`config.mk`:
```
export PLATFORM = ihp-sg13g2
export DESIGN_NAME = mac_dot_sequencer_flat
export DESIGN_NICKNAME = d
export VERILOG_FILES = /design/src/rtl/mac_dot_sequencer_if.sv /design/src/rtl/mac_dot_sequencer.sv /design/src/flat_wrapper.sv
export SDC_FILE = /design/constraint.sdc
export NUM_CORES = 1
export LEC_CHECK = 0
export ABC_AREA = 1
export BUFFER_PORTS_ARGS = -buffer_cell sg13g2_buf_2
export CAP_MARGIN = 20
export CORE_MARGIN = 24
export CORE_UTILIZATION = 45
export DETAILED_ROUTE_END_ITERATION = 8
export GPL_TIMING_DRIVEN = 0
export PLACE_DENSITY = 0.7
export SYNTH_ARGS = -nofsm -noshare
export SYNTH_HDL_FRONTEND = slang
export SYNTH_SLANG_ARGS = --single-unit
```
`constraint.sdc`:
```
create_clock -name clk -period 1.45 [get_ports clk]
set_clock_uncertainty 0.15 [all_clocks]
set_input_delay 0.145 -clock clk [delete_from_list [all_inputs] [get_ports clk]]
set_output_delay 0.145 -clock clk [all_outputs]
set_load 0.05 [all_outputs]
```
`src/rtl/mac_dot_sequencer_if.sv`:
```
// Job, operand, MAC-issue and result signals of the dot-product sequencer.
// Names are seen from the sequencer: i_* flow into it, o_* out of it.
interface mac_dot_sequencer_if #(
  parameter int DATA_A_WIDTH = 8,
  parameter int DATA_B_WIDTH = 8,
  parameter int ACCUM_WIDTH  = 32,
  parameter int LEN_WIDTH    = 8
);
  logic                           i_start;
  logic [LEN_WIDTH-1:0]           i_len;
  logic signed [ACCUM_WIDTH-1:0]  i_bias;
  logic                           o_busy;
  logic                           i_in_valid;
  logic                           o_in_ready;
  logic signed [DATA_A_WIDTH-1:0] i_in_a;
  logic signed [DATA_B_WIDTH-1:0] i_in_b;
  logic                           o_mac_en;
  logic signed [DATA_A_WIDTH-1:0] o_mac_data_a;
  logic signed [DATA_B_WIDTH-1:0] o_mac_data_b;
  logic signed [ACCUM_WIDTH-1:0]  o_mac_accum_in;
  logic signed [ACCUM_WIDTH-1:0]  i_mac_accum_out;
  logic                           o_out_valid;
  logic                           i_out_ready;
  logic signed [ACCUM_WIDTH-1:0]  o_out_result;

  modport slave (
    input  i_start, i_len, i_bias,
    output o_busy,
    input  i_in_valid, i_in_a, i_in_b,
    output o_in_ready,
    output o_mac_en, o_mac_data_a,
    output o_mac_data_b, o_mac_accum_in,
    input  i_mac_accum_out,
    output o_out_valid, o_out_result,
    input  i_out_ready
  );

  modport master (
    output i_start, i_len, i_bias,
    input  o_busy,
    output i_in_valid, i_in_a, i_in_b,
    input  o_in_ready,
    input  o_mac_en, o_mac_data_a,
    input  o_mac_data_b, o_mac_accum_in,
    output i_mac_accum_out,
    input  o_out_valid, o_out_result,
    output i_out_ready
  );
endinterface

```
`src/rtl/mac_dot_sequencer.sv`:
```
// Drives a mac_unit through len operand pairs, chaining each result
// back as the next accumulator input, then offers the final sum.
module mac_dot_sequencer #(
  parameter int DATA_A_WIDTH = 8,
  parameter int DATA_B_WIDTH = 8,
  parameter int ACCUM_WIDTH  = 32,
  parameter int LEN_WIDTH    = 8,
  parameter int MAC_LATENCY  = 2
) (
  input logic clk,
  input logic rst,
  mac_dot_sequencer_if.slave bus
);
  localparam int WCW =
    (MAC_LATENCY > 1) ? $clog2(MAC_LATENCY) : 1;

  typedef enum logic [2:0] {
    S_IDLE, S_FETCH, S_ISSUE, S_WAIT, S_DONE
  } state_t;

  state_t r_state;
  state_t w_next;

  logic signed [ACCUM_WIDTH-1:0]  r_acc;
  logic [LEN_WIDTH-1:0]           r_rem;
  logic [WCW-1:0]                 r_wcnt;
  logic                           r_mac_en;
  logic signed [DATA_A_WIDTH-1:0] r_mac_a;
  logic signed [DATA_B_WIDTH-1:0] r_mac_b;
  logic signed [ACCUM_WIDTH-1:0]  r_mac_acc;
  logic signed [ACCUM_WIDTH-1:0]  r_result;

  logic w_in_ready;
  logic w_busy;
  logic w_out_valid;
  logic w_last;

  assign w_last = (r_rem == LEN_WIDTH'(1));

  always_ff @(posedge clk) begin
    if (rst) r_state <= S_IDLE;
    else     r_state <= w_next;
  end

  always_comb begin
    w_next = r_state;
    unique case (r_state)
      S_IDLE:
        if (bus.i_start)
          w_next = (bus.i_len == '0) ? S_DONE : S_FETCH;
      S_FETCH:
        if (bus.i_in_valid) w_next = S_ISSUE;
      S_ISSUE:
        w_next = S_WAIT;
      S_WAIT:
        if (r_wcnt == '0)
          w_next = w_last ? S_DONE : S_FETCH;
      S_DONE:
        if (bus.i_out_ready) w_next = S_IDLE;
      default:
        w_next = S_IDLE;
    endcase
  end

  always_comb begin
    w_in_ready  = 1'b0;
    w_out_valid = 1'b0;
    w_busy      = 1'b1;
    unique case (1'b1)
      (r_state == S_IDLE):  w_busy      = 1'b0;
      (r_state == S_FETCH): w_in_ready  = 1'b1;
      (r_state == S_DONE):  w_out_valid = 1'b1;
      default: ;
    endcase
  end

  // Datapath only moves on state-qualified edges; no adders on data.
  always_ff @(posedge clk) begin
    if (rst) begin
      r_acc     <= '0;
      r_rem     <= '0;
      r_wcnt    <= '0;
      r_mac_en  <= 1'b0;
      r_mac_a   <= '0;
      r_mac_b   <= '0;
      r_mac_acc <= '0;
      r_result  <= '0;
    end else begin
      unique case (r_state)
        S_IDLE:
          if (bus.i_start) begin
            r_acc <= bus.i_bias;
            r_rem <= bus.i_len;
            if (bus.i_len == '0) r_result <= bus.i_bias;
          end
        S_FETCH:
          if (bus.i_in_valid) begin
            r_mac_a   <= bus.i_in_a;
            r_mac_b   <= bus.i_in_b;
            r_mac_acc <= r_acc;
            r_mac_en  <= 1'b1;
          end
        S_ISSUE: begin
          r_mac_en <= 1'b0;
          r_wcnt   <= WCW'(MAC_LATENCY - 1);
        end
        S_WAIT:
          if (r_wcnt == '0) begin
            r_acc <= bus.i_mac_accum_out;
            r_rem <= r_rem - LEN_WIDTH'(1);
            if (w_last) r_result <= bus.i_mac_accum_out;
          end else begin
            r_wcnt <= r_wcnt - WCW'(1);
          end
        default: ;
      endcase
    end
  end

  assign bus.o_busy         = w_busy;
  assign bus.o_in_ready     = w_in_ready;
  assign bus.o_out_valid    = w_out_valid;
  assign bus.o_mac_en       = r_mac_en;
  assign bus.o_mac_data_a   = r_mac_a;
  assign bus.o_mac_data_b   = r_mac_b;
  assign bus.o_mac_accum_in = r_mac_acc;
  assign bus.o_out_result   = r_result;
endmodule

```
`src/flat_wrapper.sv`:
```
// flat-port wrapper written by rule: the top's interface ports become plain ports
module mac_dot_sequencer_flat 
#(
  parameter int DATA_A_WIDTH = 8,
  parameter int DATA_B_WIDTH = 8,
  parameter int ACCUM_WIDTH  = 32,
  parameter int LEN_WIDTH    = 8,
  parameter int MAC_LATENCY  = 2
)
  (clk, rst, bus_i_start, bus_i_len, bus_i_bias, bus_o_busy, bus_i_in_valid, bus_i_in_a, bus_i_in_b, bus_o_in_ready, bus_o_mac_en, bus_o_mac_data_a, bus_o_mac_data_b, bus_o_mac_accum_in, bus_i_mac_accum_out, bus_o_out_valid, bus_o_out_result, bus_i_out_ready);
  mac_dot_sequencer_if #(.DATA_A_WIDTH(DATA_A_WIDTH), .DATA_B_WIDTH(DATA_B_WIDTH), .ACCUM_WIDTH(ACCUM_WIDTH), .LEN_WIDTH(LEN_WIDTH)) bus_i ();
  input logic clk;
  input logic rst;
  input wire logic [$bits(bus_i.i_start)-1:0] bus_i_start;
  input wire logic [$bits(bus_i.i_len)-1:0] bus_i_len;
  input wire logic [$bits(bus_i.i_bias)-1:0] bus_i_bias;
  output wire logic [$bits(bus_i.o_busy)-1:0] bus_o_busy;
  input wire logic [$bits(bus_i.i_in_valid)-1:0] bus_i_in_valid;
  input wire logic [$bits(bus_i.i_in_a)-1:0] bus_i_in_a;
  input wire logic [$bits(bus_i.i_in_b)-1:0] bus_i_in_b;
  output wire logic [$bits(bus_i.o_in_ready)-1:0] bus_o_in_ready;
  output wire logic [$bits(bus_i.o_mac_en)-1:0] bus_o_mac_en;
  output wire logic [$bits(bus_i.o_mac_data_a)-1:0] bus_o_mac_data_a;
  output wire logic [$bits(bus_i.o_mac_data_b)-1:0] bus_o_mac_data_b;
  output wire logic [$bits(bus_i.o_mac_accum_in)-1:0] bus_o_mac_accum_in;
  input wire logic [$bits(bus_i.i_mac_accum_out)-1:0] bus_i_mac_accum_out;
  output wire logic [$bits(bus_i.o_out_valid)-1:0] bus_o_out_valid;
  output wire logic [$bits(bus_i.o_out_result)-1:0] bus_o_out_result;
  input wire logic [$bits(bus_i.i_out_ready)-1:0] bus_i_out_ready;
  assign bus_i.i_start = bus_i_start;
  assign bus_i.i_len = bus_i_len;
  assign bus_i.i_bias = bus_i_bias;
  assign bus_o_busy = bus_i.o_busy;
  assign bus_i.i_in_valid = bus_i_in_valid;
  assign bus_i.i_in_a = bus_i_in_a;
  assign bus_i.i_in_b = bus_i_in_b;
  assign bus_o_in_ready = bus_i.o_in_ready;
  assign bus_o_mac_en = bus_i.o_mac_en;
  assign bus_o_mac_data_a = bus_i.o_mac_data_a;
  assign bus_o_mac_data_b = bus_i.o_mac_data_b;
  assign bus_o_mac_accum_in = bus_i.o_mac_accum_in;
  assign bus_i.i_mac_accum_out = bus_i_mac_accum_out;
  assign bus_o_out_valid = bus_i.o_out_valid;
  assign bus_o_out_result = bus_i.o_out_result;
  assign bus_i.i_out_ready = bus_i_out_ready;
  mac_dot_sequencer #(.DATA_A_WIDTH(DATA_A_WIDTH), .DATA_B_WIDTH(DATA_B_WIDTH), .ACCUM_WIDTH(ACCUM_WIDTH), .LEN_WIDTH(LEN_WIDTH), .MAC_LATENCY(MAC_LATENCY)) u_core (.clk(clk), .rst(rst), .bus(bus_i));
endmodule
```
==> Implementation_results.wiki, run 1 <==
{| class="wikitable"
! Metric !! Value
|-
| Status || complete, but fails checks
|-
| Failing checks || max-fanout violations, negative setup slack
|-
| Final routed wire length divided by cell count || about 28 um
|-
| Height of the chip || between 200 and 250 um
|-
| Compound-gate portion of the synthesized area || between 10% and 20%
|-
| DR iter-0 viols || 466
|-
| Biggest area consumer among synthesized cells || sg13g2_dfrbpq_1
|-
| Max-fanout violation count || 1
|-
| Post-synth top area share || 53.2%
|-
| Setup WS post-layout || -0.139 ns
|-
| Share of final-layout standard cells stronger than drive strength 1 || roughly two fifths
|-
| Area share of xor/xnor cells in the synthesized design || 0.126%
|-
| Leading cell type in the layout, fill and taps excluded || sg13g2_buf_2
|-
| YS warnings || 1
|-
| H-tree level count || 5
|-
| Instance count after placement with tap cells included || ~1,100
|-
| R2R Path Start || u_core.r_state[2]$_SDFFE_PP0P_
|-
| Arrival @ worst endpoint || between 1.5 and 2 ns
|-
| Count of unique library cells instantiated by Yosys || 24
|-
| Worst hold path class || primary input to flip-flop
|-
| Die ar. || 43,300 um2
|-
| CTS clk-pin slew, worst paths || 0.02 ns
|-
| Final cell area excluding filler cells || 19,200 um2
|-
| Leakage component of the power || 0.552 uW
|-
| FF-to-FF path depth || 13
|-
| Max Freq || 0.629 GHz
|-
| Core occupancy in the finished layout || just under 80%
|-
| Worst reg2reg setup slack || -0.14 ns
|-
| Placed cell areas || between 10,000 and 15,000 um2
|-
| Register bit total from synthesis || around 130
|-
| Vias per cell || 5.38
|-
| I/O pin total || 177
|-
| Count of buffers inserted at the top-level ports || roughly 180
|-
| Leading cell types in the layout, fill and taps excluded || sg13g2_buf_2, sg13g2_tiehi, sg13g2_dfrbpq_1
|-
| Total overflow reported by the global router || 0
|-
| DR vias || 6,778
|-
| Core Rows || between 40 and 50
|-
| Maximum number of pins on one net before global-route repair || 17
|-
| Required time at the worst-slack endpoint || 1.55 ns
|-
| Worst relative slew slack || 89.0%
|-
| Detailed-route wire length || between 30,000 and 40,000 um
|-
| Final cell count without fillers || 1,259
|-
| Worst-case clock buffer depth || 3
|-
| Worst setup path startpoint || u_core.r_state[2]$_SDFFE_PP0P_
|-
| Fraction of the mapped netlist area in simple logic gates || between 20% and 30%
|-
| Final-report hold violation count || 0
|-
| First-pass GRT wire length || 48,900 um
|-
| Gate count after technology mapping || approximately 730
|-
| Layout overhead on the synthesized area || 66.8%
|-
| Antenna violations before repair || 0
|-
| VDD IR max || between 10 and 15 mV
|-
| Area of the placeable core || roughly 25,000 um2
|-
| Unrepaired setup endpoints after global routing || true
|-
| Cell Area, Synth || 11,500 um2
|-
| Worst-margin pin slew || roughly 0.28 ns
|-
| Final Cycle Share || 110%
|-
| Clock root buffer || sg13g2_buf_8
|-
| Final antenna diode count || 0
|-
| Number of setup violations in the final report || 71
|-
| Syn avg cell area || 15.8 um2
|-
| Dominant combinational cell family by area after synthesis || simple AND/OR/NAND/NOR gates
|-
| CTS tree || built
|-
| Final HPWL DP || around 24,000 um
|-
| Critical Setup Path Class || flip-flop to flip-flop
|-
| Clock buffer count from CTS || a little under 50
|-
| GRT Total Usage || 10.3%
|-
| Share of synthesized area spent on multiplexers || 0%
|-
| Width of the chip || just over 200 um
|-
| Endpoint of the most critical register-to-register path || u_core.bus.o_out_result[25]$_SDFFE_PP0P_
|-
| CP Capture Point || u_core.bus.o_out_result[25]$_SDFFE_PP0P_
|-
| Critical Path Fanout Max || 8
|-
| Overall power of the completed layout || slightly above 20,000 uW
|-
| Clk sinks || ~130
|-
| Minimum clock period after layout || 1.59 ns
|-
| Endpoint type of the worst setup path || flip-flop
|-
| Share of the yosys chip area belonging to registers || 53.2%
|-
| Post-DRT Antenna Nets || 0
|-
| Placer Congestion || about 0.55
|-
| Initial core utilization || between 40% and 50%
|-
| Power per cell area || between 1000 and 1500 nW/um2
|-
| Clk Latency, worst-skew pair || around 0.37 ns
|-
| DRC errors left || 0
|-
| Number of iterations in the first detailed-routing pass || 4
|-
| Maximum capacitance violations || 0
|-
| Tapcell count || 0
|-
| Startpoint type of the worst setup path || flip-flop
|-
| Via count of the first global-routing pass || a little under 7,000
|-
| Final net count || between 1,000 and 1,500
|-
| Dominant cells by area after synthesis || sg13g2_dfrbpq_1, sg13g2_a21oi_1, sg13g2_o21ai_1
|-
| Max-slew violations || 0
|}
==> worst min path at each step <==
stage                                                     startpoint  slack, ns  cells after the start                                         end
after global placement    u_core.bus.o_mac_accum_in[23]$_SDFFE_PP0P_       0.13                      2  u_core.bus.o_mac_accum_in[23]$_SDFFE_PP0P_
final                                         bus_i_mac_accum_out[3]       0.02                      5                u_core.r_acc[3]$_SDFFE_PP0P_
after CTS                                               bus_i_len[4]   0.000009                      5                u_core.r_rem[4]$_SDFFE_PP0P_
after floorplan                         u_core.r_rem[7]$_SDFFE_PP0P_       0.13                      2                u_core.r_rem[7]$_SDFFE_PP0P_
after global routing                                  bus_i_in_valid       0.01                      4              u_core.r_state[1]$_SDFFE_PP0P_
after detailed placement  u_core.bus.o_mac_accum_in[18]$_SDFFE_PP0P_       0.13                      2  u_core.bus.o_mac_accum_in[18]$_SDFFE_PP0P_
==> metal layers <==
| layer | wire [um] | track usage, % | part of all wire (%) | up-vias |
|---|---|---|---|---|
| Metal5 | 3 | 0 | 0.0084 | - |
| Metal2 | 18400 | 25.7 | 52 | 3076 |
| Metal1 | - | - | - | 3387 |
| Metal3 | 14700 | 15.6 | 41 | 313 |
| Metal4 | 2630 | 0.915 | 7.4 | 2 |
==> metrics by stage <==
step | hold WS (ns) | TNS (ns) | setup WS (ns)
2_1_floorplan | 0.127 | 0 | 0.0140
3_3_place_gp | 0.126 | -0.0129 | -0.0129
3_5_place_dp | 0.128 | -32.36 | -0.585
4_1_cts | 0.00000910 | -0.874 | -0.0484
5_1_grt | 0.0106 | -11.81 | -0.215
6_report | 0.0151 | -5.34 | -0.139
==> registers in the layout, indices dropped and copies added, names as in the netlist <==
register	count
u_core.bus.o_mac_data_a	8
u_core.bus.o_mac_accum_in	32
u_core.bus.o_out_result	32
u_core.r_state	3
u_core.bus.o_mac_en	1
u_core.r_rem	8
u_core.r_wcnt	1
u_core.bus.o_mac_data_b	8
u_core.r_acc	32
==> cell type report <==
type / instances / area, um2
timing repair buffer: 354 / 4470
fill: 984 / 5560
buffer: 52 / 967
inverter: 59 / 330
clock inverter: 3 / 16.3
tie: 125 / 907
clock buffer: 49 / 1500
multi-input combinational: 492 / 4890
sequential: 125 / 6130
==> where the power goes <==
| group | switching (uW) | internal [uW] |
|---|---|---|
| sequential | 423 | 6130 |
| clock | 1340 | 3270 |
| combinational | 4460 | 4810 |
| total | 6220 | 14200 |
==> Yosys cell counts <==
cell	count
sg13g2_nand3_1	37
sg13g2_nand2b_2	29
sg13g2_nand4_1	1
sg13g2_nor3_2	1
sg13g2_xor2_1	1
sg13g2_nor2b_2	29
sg13g2_nor3_1	4
sg13g2_buf_1	20
sg13g2_nor2_1	84
sg13g2_inv_4	1
sg13g2_dfrbpq_1	125
sg13g2_buf_2	24
sg13g2_nor2b_1	8
sg13g2_nand2_2	2
sg13g2_nand2_1	68
sg13g2_nand2b_1	41
sg13g2_nor2_2	6
sg13g2_inv_1	57
sg13g2_buf_8	8
sg13g2_a21oi_1	96
sg13g2_buf_4	2
sg13g2_o21ai_1	85
sg13g2_inv_2	1
sg13g2_tiehi	1
==> repair_timing <==
action                                 in CTS  in global routing
setup buffers                              49                 18
resized for setup                         136                115
pin swaps                                  39                 63
hold buffers                               65                  2
setup endpoints to repair                 107                112
endpoints found under the hold margin      55                  2
==> critical path, cell delays in order, from the launching register on <==
cell,delay [ns]
sg13g2_dfrbpq_2,0.20
sg13g2_buf_8,0.08
sg13g2_buf_8,0.07
sg13g2_nor2_2,0.08
sg13g2_nand2_2,0.08
sg13g2_buf_8,0.09
sg13g2_buf_16,0.08
sg13g2_buf_16,0.08
sg13g2_buf_16,0.07
sg13g2_o21ai_1,0.16
sg13g2_buf_2,0.15
sg13g2_nand3_1,0.09
sg13g2_nand2_1,0.05
sg13g2_nor2b_2,0.03
==> kinds of logic (layout without fill, tap and decap cells) <==
family,Yosys count,in the layout
buffers and inverters,113,517
and+or+nand+nor,310,310
xor gates and xnor gates,1,1
AOI/OAI and AO/OA,181,181
DFF,125,125
other,1,125
(Power assumes the default switching activity.)
==> run 2: changes to the inputs <==
--- a/config.mk
+++ b/config.mk
@@ -5,14 +5,13 @@
 export SDC_FILE = /design/constraint.sdc
 export NUM_CORES = 1
 export LEC_CHECK = 0
-export ABC_AREA = 1
 export BUFFER_PORTS_ARGS = -buffer_cell sg13g2_buf_2
 export CAP_MARGIN = 20
 export CORE_MARGIN = 24
 export CORE_UTILIZATION = 45
 export DETAILED_ROUTE_END_ITERATION = 8
 export GPL_TIMING_DRIVEN = 0
-export PLACE_DENSITY = 0.7
+export PLACE_DENSITY = 0.71
 export SYNTH_ARGS = -nofsm -noshare
 export SYNTH_HDL_FRONTEND = slang
 export SYNTH_SLANG_ARGS = --single-unit
==> run 2 against run 1 <==
Setup slack better by 0.072 ns. The run still ends with max-fanout violations, negative setup slack unresolved. Clock power hardly changed. Non-clock buffer count down 4. Utilization is 0.49 points higher. First-iteration DRC count decreased by 17%. Final cell count decreased by 9.5%. Critical path type unchanged. Clock-buffer cell count did not move.
==> Implementation_results.wiki, run 2 <==
{| class="wikitable"
! Metric !! Value
|-
| Dominant cells by area after synthesis || sg13g2_dfrbpq_1, sg13g2_nand2_1, sg13g2_mux2_1
|-
| Hold Slack || 0.0672 ns
|-
| Area share of xor/xnor cells in the synthesized design || 0%
|-
| Post-synth top area share || 57.8%
|-
| Failing checks || max-fanout violations, negative setup slack
|-
| Total overflow reported by the global router || 0
|-
| Clock root buffer || sg13g2_buf_8
|-
| Antenna violations before repair || 0
|-
| Core Rows || 39
|-
| Width of the chip || a little over 200 um
|-
| Clk sinks || 125
|-
| Top cells by instance count after synthesis || sg13g2_dfrbpq_1, sg13g2_nand2_1, sg13g2_nor2_1, sg13g2_a21oi_1, sg13g2_inv_1
|-
| Max incr delay on CP || between 0.15 and 0.2 ns
|-
| Clk Latency, worst-skew pair || about 0.38 ns
|-
| Sequential Area || about 6100 um2
|-
| Fraction of power spent switching nets || 28.1%
|-
| Count of unique library cells instantiated by Yosys || 25
|-
| Maximum capacitance violations || 0
|-
| Leading cell type in the layout, fill and taps excluded || sg13g2_buf_2
|-
| Count of buffers inserted at the top-level ports || about 180
|-
| Initial core utilization || roughly 47%
|-
| Area of the multi-input gates || between 3000 and 4000 um2
|-
| Overall power of the completed layout || 15,500 uW
|-
| GRT Total Usage || 10.4%
|-
| CP Capture Point || u_core.bus.o_out_result[11]$_SDFFE_PP0P_
|-
| Height of the chip || around 200 um
|-
| Final routed wire length divided by cell count || roughly 29 um
|-
| Worst hold path class || primary input to flip-flop
|-
| R2R Path Start || u_core.r_rem[3]$_SDFFE_PP0P_
|-
| Power share of the combinational group || between 30% and 40%
|-
| Arrival @ worst endpoint || 1.57 ns
|-
| CTS clk-pin slew, worst paths || around 0.020 ns
|-
| Number of setup violations in the final report || 31
|-
| Final antenna diode count || 0
|-
| Dpl ws || -0.507 ns
|-
| Minimum clock period after layout || 1.52 ns
|-
| Cell class contributing the biggest share of worst-path delay || simple AND/OR/NAND/NOR gates
|-
| Max-slew violations || 0
|-
| Unrepaired setup endpoints after global routing || true
|-
| Worst reg2reg setup slack || -0.07 ns
|-
| Share of the yosys chip area belonging to registers || between 50% and 60%
|-
| Leading cell types in the layout, fill and taps excluded || sg13g2_buf_2, sg13g2_tiehi, sg13g2_dfrbpq_1
|-
| Internal portion of total power || 11,100 uW
|-
| Leakage component of the power || ~0.49 uW
|-
| Endpoint type of the worst setup path || flip-flop
|-
| Endpoint of the most critical register-to-register path || u_core.bus.o_out_result[11]$_SDFFE_PP0P_
|-
| Clock buffer count from CTS || 49
|-
| Power per cell area || 877 nW/um2
|-
| Final net count || ~1,200
|-
| Worst-case clock buffer depth || 3
|-
| YS warnings || 1
|-
| Final Cycle Share || 105%
|-
| Gate count after technology mapping || a little over 600
|-
| Required time at the worst-slack endpoint || 1.50 ns
|-
| Critical Path Fanout Max || 8
|-
| Worst relative slew slack || between 80% and 90%
|-
| FF-to-FF path depth || 8
|-
| Worst-path cell chain || nor3_2 -> nand4_1 -> a22oi_1 -> buf_2 -> nand2_2 -> buf_8 -> buf_16 -> a221oi_1
|-
| Share of synthesized area spent on multiplexers || between 5 and 6%
|-
| Share of final-layout standard cells stronger than drive strength 1 || between 20% and 30%
|-
| Main flop type after synthesis || sg13g2_dfrbpq_1
|-
| Final cell count without fillers || around 1,100
|-
| VDD IR max || 21.8 mV
|-
| Detailed-route wire length || 32,600 um
|-
| Vias per cell || around 5.5
|-
| Placer Congestion || about 0.55
|-
| Number of cells on the critical path || 8
|-
| Worst-margin pin slew || 0.294 ns
|-
| Max-fanout violation count || 1
|-
| First-pass GRT wire length || 46,700 um
|-
| Instance count after placement with tap cells included || 957
|-
| Layout filler cell count || roughly 850
|-
| Share of total power in the clock network || 29.7%
|-
| Tapcell count || 0
|-
| Cell Area, Synth || roughly 11,000 um2
|-
| Most used standard cell by instance count after synthesis || sg13g2_dfrbpq_1
|-
| Worst path buffer plus inverter count || 3
|-
| Fraction of the mapped netlist area in simple logic gates || 18.4%
|-
| H-tree level count || 5
|-
| Final setup TNS || -0.670 ns
|-
| I/O pin total || around 180
|-
| Post-DRT Antenna Nets || 0
|-
| Startpoint type of the worst setup path || flip-flop
|-
| Biggest area consumer among synthesized cells || sg13g2_dfrbpq_1
|-
| Layout overhead on the synthesized area || 66.4%
|-
| Number of iterations in the first detailed-routing pass || 4
|-
| Die ar. || roughly 41,000 um2
|-
| Part of the total power dissipated in sequential elements || between 30% and 40%
|-
| Max Freq || 0.659 GHz
|-
| Compound-gate portion of the synthesized area || about an eighth
|-
| Register bit total from synthesis || between 100 and 150
|-
| Syn avg cell area || around 17 um2
|-
| Net Switching || between 4000 and 5000 uW
|-
| Setup WS post-layout || -0.0670 ns
|-
| CTS tree || built
|-
| Maximum number of pins on one net before global-route repair || 17
|-
| DR vias || 6,245
|-
| DR iter-0 viols || just under 400
|-
| Area of the placeable core || between 20,000 and 25,000 um2
|-
| Worst setup path startpoint || u_core.r_rem[3]$_SDFFE_PP0P_
|-
| Dominant combinational cell family by area after synthesis || simple AND/OR/NAND/NOR gates
|-
| Critical Setup Path Class || flip-flop to flip-flop
|-
| Final-report hold violation count || 0
|-
| Final HPWL DP || approximately 22,000 um
|-
| Via count of the first global-routing pass || around 6,400
|-
| Status || complete, but fails checks
|-
| DRC errors left || 0
|-
| Critical-path cell with the highest stage delay || sg13g2_dfrbpq_2
|}
run 2: cell count changes after synthesis, moves of 32 or more:
cell             previous run  this run
sg13g2_a21oi_1             96        60
sg13g2_a221oi_1             0        35
sg13g2_mux2_1               0        33
sg13g2_nand2_1             68       102
sg13g2_nand2b_1            41         5
sg13g2_nand3_1             37         1
sg13g2_nor3_1               4        36
sg13g2_o21ai_1             85        15
run 2: cell families (layout without fill, tap and decap cells):
kind of cell	Yosys count	count (layout)
simple gates	247	247
flops	125	125
compound gates	117	117
buf+inv	89	492
mux	33	33
other cells	1	125
run 2: tightest hold or removal path, stage by stage:
cell and delay [ns]:
sg13g2_buf_1 0.06, sg13g2_buf_1 0.20, sg13g2_nor2b_1 0.07, sg13g2_o21ai_1 0.04, sg13g2_nand2_1 0.04
run 2: how the worst min path moves through the flow:
stage,from,endpoint,slack [ns],depth (start not counted)
2_1_floorplan,bus_i_in_a[0],u_core.bus.o_mac_data_a[0]$_SDFFE_PP0P_,0.10,2
3_3_place_gp,u_core.r_acc[16]$_SDFFE_PP0P_,u_core.bus.o_mac_accum_in[16]$_SDFFE_PP0P_,0.13,2
3_5_place_dp,u_core.r_acc[23]$_SDFFE_PP0P_,u_core.bus.o_mac_accum_in[23]$_SDFFE_PP0P_,0.13,2
4_1_cts,bus_i_start,u_core.r_state[0]$_SDFFE_PP0P_,0.01,5
5_1_grt,rst,u_core.r_rem[6]$_SDFFE_PP0P_,0.07,5
6_report,rst,u_core.r_rem[6]$_SDFFE_PP0P_,0.07,5
run 2: cell type report:
class                      instances  area share [%]
clock buffer                      49            8.54
timing repair buffer             352            24.3
multi-input combinational        397            22.3
inverter                          38            1.17
clock inverter                     3          0.0927
tie                              125            5.15
sequential                       125            34.9
buffer                            50            3.65
run 2: stage by stage:
step                      util [%]  instance area [um2]
final                         78.0                17600
after global routing          78.0                17600
after CTS                     75.3                17000
after detailed placement      59.4                13400
after global placement        57.9                13100
after floorplan                  -                11500
run 2: power by group through the flow:
stage | logic (uW) | clock network (uW) | registers [uW]
after floorplan | 1580 | 0 | 6810
after global placement | 3350 | 0 | 6130
after detailed placement | 3550 | 0 | 6150
after CTS | 4180 | 4590 | 6130
after global routing | 5020 | 4760 | 6210
final | 4720 | 4590 | 6150
run 2: timing repair:
action                                  CTS  global route
setup buffers                            36            18
endpoints found under the setup margin  117           114
hold buffers                             91             0
endpoints found under the hold margin    86             0
pin swaps                                20            34
resized for setup                        66            76
run 2: layer usage:
metal   up-vias  track usage (%)  routed length (um)
Metal1     3118                -                   -
Metal2     2916             27.5               18300
Metal3      211             15.2               13000
Metal4        0            0.276                1440
Metal5        -                0                   0
==> run 3: changes to the inputs <==
--- a/config.mk
+++ b/config.mk
@@ -12,6 +12,7 @@
 export DETAILED_ROUTE_END_ITERATION = 8
 export GPL_TIMING_DRIVEN = 0
 export PLACE_DENSITY = 0.71
+export RECOVER_POWER = 100
 export SYNTH_ARGS = -nofsm -noshare
 export SYNTH_HDL_FRONTEND = slang
 export SYNTH_SLANG_ARGS = --single-unit
==> run 3 against run 2 <==
The run still ends with max-fanout violations, negative setup slack unresolved. Critical endpoint is now u_core.bus.o_out_result[6]$_SDFFE_PP0P_. Clock-buffer cell count is the same. Global-route usage is the same. Design area shrank 0.87%. Setup slack lost 0.020 ns. Largest power group unchanged. Total power shrank 0.69%. Hold slack lost 0.0072 ns. Sequential share of layout area grew 0.30 points.
==> Implementation_results.wiki, run 3 (synthesized netlist as in run 2, its figures left out) <==
{| class="wikitable"
! Metric !! Value
|-
| Layout filler cell count || slightly above 900
|-
| Max incr delay on CP || 0.18 ns
|-
| FF-to-FF path depth || 8
|-
| CTS tree || built
|-
| DR vias || around 6,300
|-
| Via count of the first global-routing pass || 6,378
|-
| Total overflow reported by the global router || 0
|-
| Initial core utilization || 46.9%
|-
| Detailed-route wire length || between 30,000 and 40,000 um
|-
| Vias per cell || about 5.5
|-
| Final setup TNS || -1.38 ns
|-
| Clk sinks || between 100 and 150
|-
| Placer Congestion || about 0.55
|-
| Worst reg2reg setup slack || -0.09 ns
|-
| DR iter-0 viols || 419
|-
| I/O pin total || roughly 180
|-
| Share of total power in the clock network || around 30%
|-
| Internal portion of total power || ~11,000 uW
|-
| Power share of the combinational group || 30.1%
|-
| Part of the total power dissipated in sequential elements || about two fifths
|-
| Start point of the worst min-delay path || rst
|-
| Number of setup violations in the final report || 45
|-
| Status || complete, but fails checks
|-
| Max-slew violations || 0
|-
| Post-DRT Antenna Nets || 0
|-
| Final net count || 1,231
|-
| Maximum capacitance violations || 0
|-
| VDD IR max || about 21 mV
|-
| Worst relative slew slack || between 80% and 90%
|-
| Core Rows || 39
|-
| Startpoint type of the worst setup path || flip-flop
|-
| Area of the placeable core || roughly 23,000 um2
|-
| Fraction of power spent switching nets || about 28%
|-
| Layout overhead on the synthesized area || 64.9%
|-
| Die ar. || between 40,000 and 50,000 um2
|-
| Final HPWL DP || 22,400 um
|-
| Antenna violations before repair || 0
|-
| DRC errors left || 0
|-
| Worst hold path cell count || 5
|-
| Final cell count without fillers || about 1,100
|-
| Final-report hold violation count || 0
|-
| Leading cell type in the layout, fill and taps excluded || sg13g2_buf_1
|-
| Worst-case clock buffer depth || 3
|-
| Setup WS post-layout || -0.0865 ns
|-
| Width of the chip || just over 200 um
|-
| Endpoint type of the worst setup path || flip-flop
|-
| Power per cell area || roughly 900 nW/um2
|-
| Instance count after placement with tap cells included || around 960
|-
| Critical Path Fanout Max || 8
|-
| Failing checks || max-fanout violations, negative setup slack
|-
| Cell class contributing the biggest share of worst-path delay || simple AND/OR/NAND/NOR gates
|-
| Max Freq || around 0.65 GHz
|-
| Worst path buffer plus inverter count || 3
|-
| CTS clk-pin slew, worst paths || ~0.03 ns
|-
| Number of iterations in the first detailed-routing pass || 5
|-
| Unrepaired setup endpoints after global routing || true
|-
| Endpoint of the most critical register-to-register path || u_core.bus.o_out_result[6]$_SDFFE_PP0P_
|-
| Clock root buffer || sg13g2_buf_8
|-
| Minimum clock period after layout || roughly 1.5 ns
|-
| Final routed wire length divided by cell count || between 20 and 30 um
|-
| Final Cycle Share || 106%
|-
| Height of the chip || 201 um
|-
| Leading cell types in the layout, fill and taps excluded || sg13g2_buf_1, sg13g2_tiehi, sg13g2_dfrbpq_1
|-
| Worst-path cell chain || nor3_2 -> nand4_1 -> a22oi_1 -> buf_2 -> nand2_2 -> buf_8 -> buf_16 -> a221oi_1
|-
| Arrival @ worst endpoint || about 1.6 ns
|-
| Required time at the worst-slack endpoint || between 1.5 and 2 ns
|-
| Net Switching || between 4000 and 5000 uW
|-
| First-pass GRT wire length || ~47,000 um
|-
| Worst-margin pin slew || 0.290 ns
|-
| Hold Crit Endpoint || u_core.r_rem[6]$_SDFFE_PP0P_
|-
| Share of final-layout standard cells stronger than drive strength 1 || around a fifth
|-
| Tapcell count || 0
|-
| Clk Latency, worst-skew pair || 0.38 ns
|-
| Max-fanout violation count || 1
|-
| Critical-path cell with the highest stage delay || sg13g2_dfrbpq_2
|-
| Worst hold path class || primary input to flip-flop
|-
| R2R Path Start || u_core.r_rem[3]$_SDFFE_PP0P_
|-
| Maximum number of pins on one net before global-route repair || 17
|-
| Final antenna diode count || 0
|-
| Critical Setup Path Class || flip-flop to flip-flop
|-
| Count of buffers inserted at the top-level ports || between 150 and 200
|-
| GRT Total Usage || between 10% and 20%
|-
| Leakage component of the power || a little under 0.5 uW
|-
| H-tree level count || 5
|-
| Clock buffer count from CTS || a little under 50
|}
run 3: tightest hold or removal path, cell delays in order:
cell and delay, ns:
sg13g2_buf_1 0.06, sg13g2_buf_1 0.19, sg13g2_nor2b_1 0.07, sg13g2_o21ai_1 0.04
sg13g2_nand2_1 0.04
run 3: stage by stage:
stage          setup WS, ns  power, uW  cell area (um2)  hold WS, ns  utilization [%]
6_report            -0.0865      15300            17500       0.0600             77.4
5_1_grt              -0.202      15900            17500       0.0664             77.4
4_1_cts             -0.0286      14900            17000       0.0119             75.3
3_5_place_dp         -0.507       9700            13400        0.134             59.4
3_3_place_gp         -0.163       9470            13100        0.130             57.9
2_1_floorplan         0.122       8390            11500        0.101                -
run 3: power groups by stage:
stage                     clock, uW  combinational [uW]  sequential [uW]
after global routing           4760                4920             6200
after CTS                      4590                4180             6130
after detailed placement          0                3550             6150
after global placement            0                3350             6130
after floorplan                   0                1580             6810
final                          4590                4620             6140
run 3: worst max path at each step:
stage	start	endpoint	slack, ns	cells past startpoint
final	u_core.r_rem[3]$_SDFFE_PP0P_	u_core.bus.o_out_result[6]$_SDFFE_PP0P_	-0.09	8
after global routing	u_core.r_rem[3]$_SDFFE_PP0P_	u_core.bus.o_out_result[11]$_SDFFE_PP0P_	-0.20	8
after CTS	u_core.r_rem[4]$_SDFFE_PP0P_	u_core.r_state[0]$_SDFFE_PP0P_	-0.03	12
after detailed placement	u_core.r_state[2]$_SDFFE_PP0P_	u_core.r_rem[4]$_SDFFE_PP0P_	-0.51	11
after global placement	u_core.r_rem[2]$_SDFFE_PP0P_	u_core.bus.o_out_result[29]$_SDFFE_PP0P_	-0.16	7
after floorplan	u_core.r_rem[2]$_SDFFE_PP0P_	u_core.bus.o_out_result[13]$_SDFFE_PP0P_	0.12	7
run 3: timing repair:
action | 4_1_cts | 5_1_grt
endpoints found under the hold margin | 86 | 0
hold buffers | 91 | 0
setup buffers | 36 | 18
setup endpoints to repair | 117 | 114
resized for setup | 66 | 76
pin swaps | 20 | 34
run 3: metal layers:
layer	up-vias	wire length, um	part of all wire [%]	global-route usage (%)
Metal2	2908	17900	55	27.5
Metal3	264	12900	40	15.2
Metal4	4	1780	5.5	0.276
Metal5	-	14	0.043	0
Metal1	3115	-	-	-
run 3: area by class of cell:
type | instances | area, um2 | share of cell area [%]
plain buffers | 50 | 642 | 3.68
flip-flops and latches | 125 | 6140 | 35.2
multi-input cells | 397 | 3920 | 22.5
repair buffers | 352 | 4130 | 23.6
tie cells | 125 | 907 | 5.19
clock inverters | 3 | 16.3 | 0.0935
clock buffers | 49 | 1500 | 8.61
inverters | 38 | 207 | 1.18
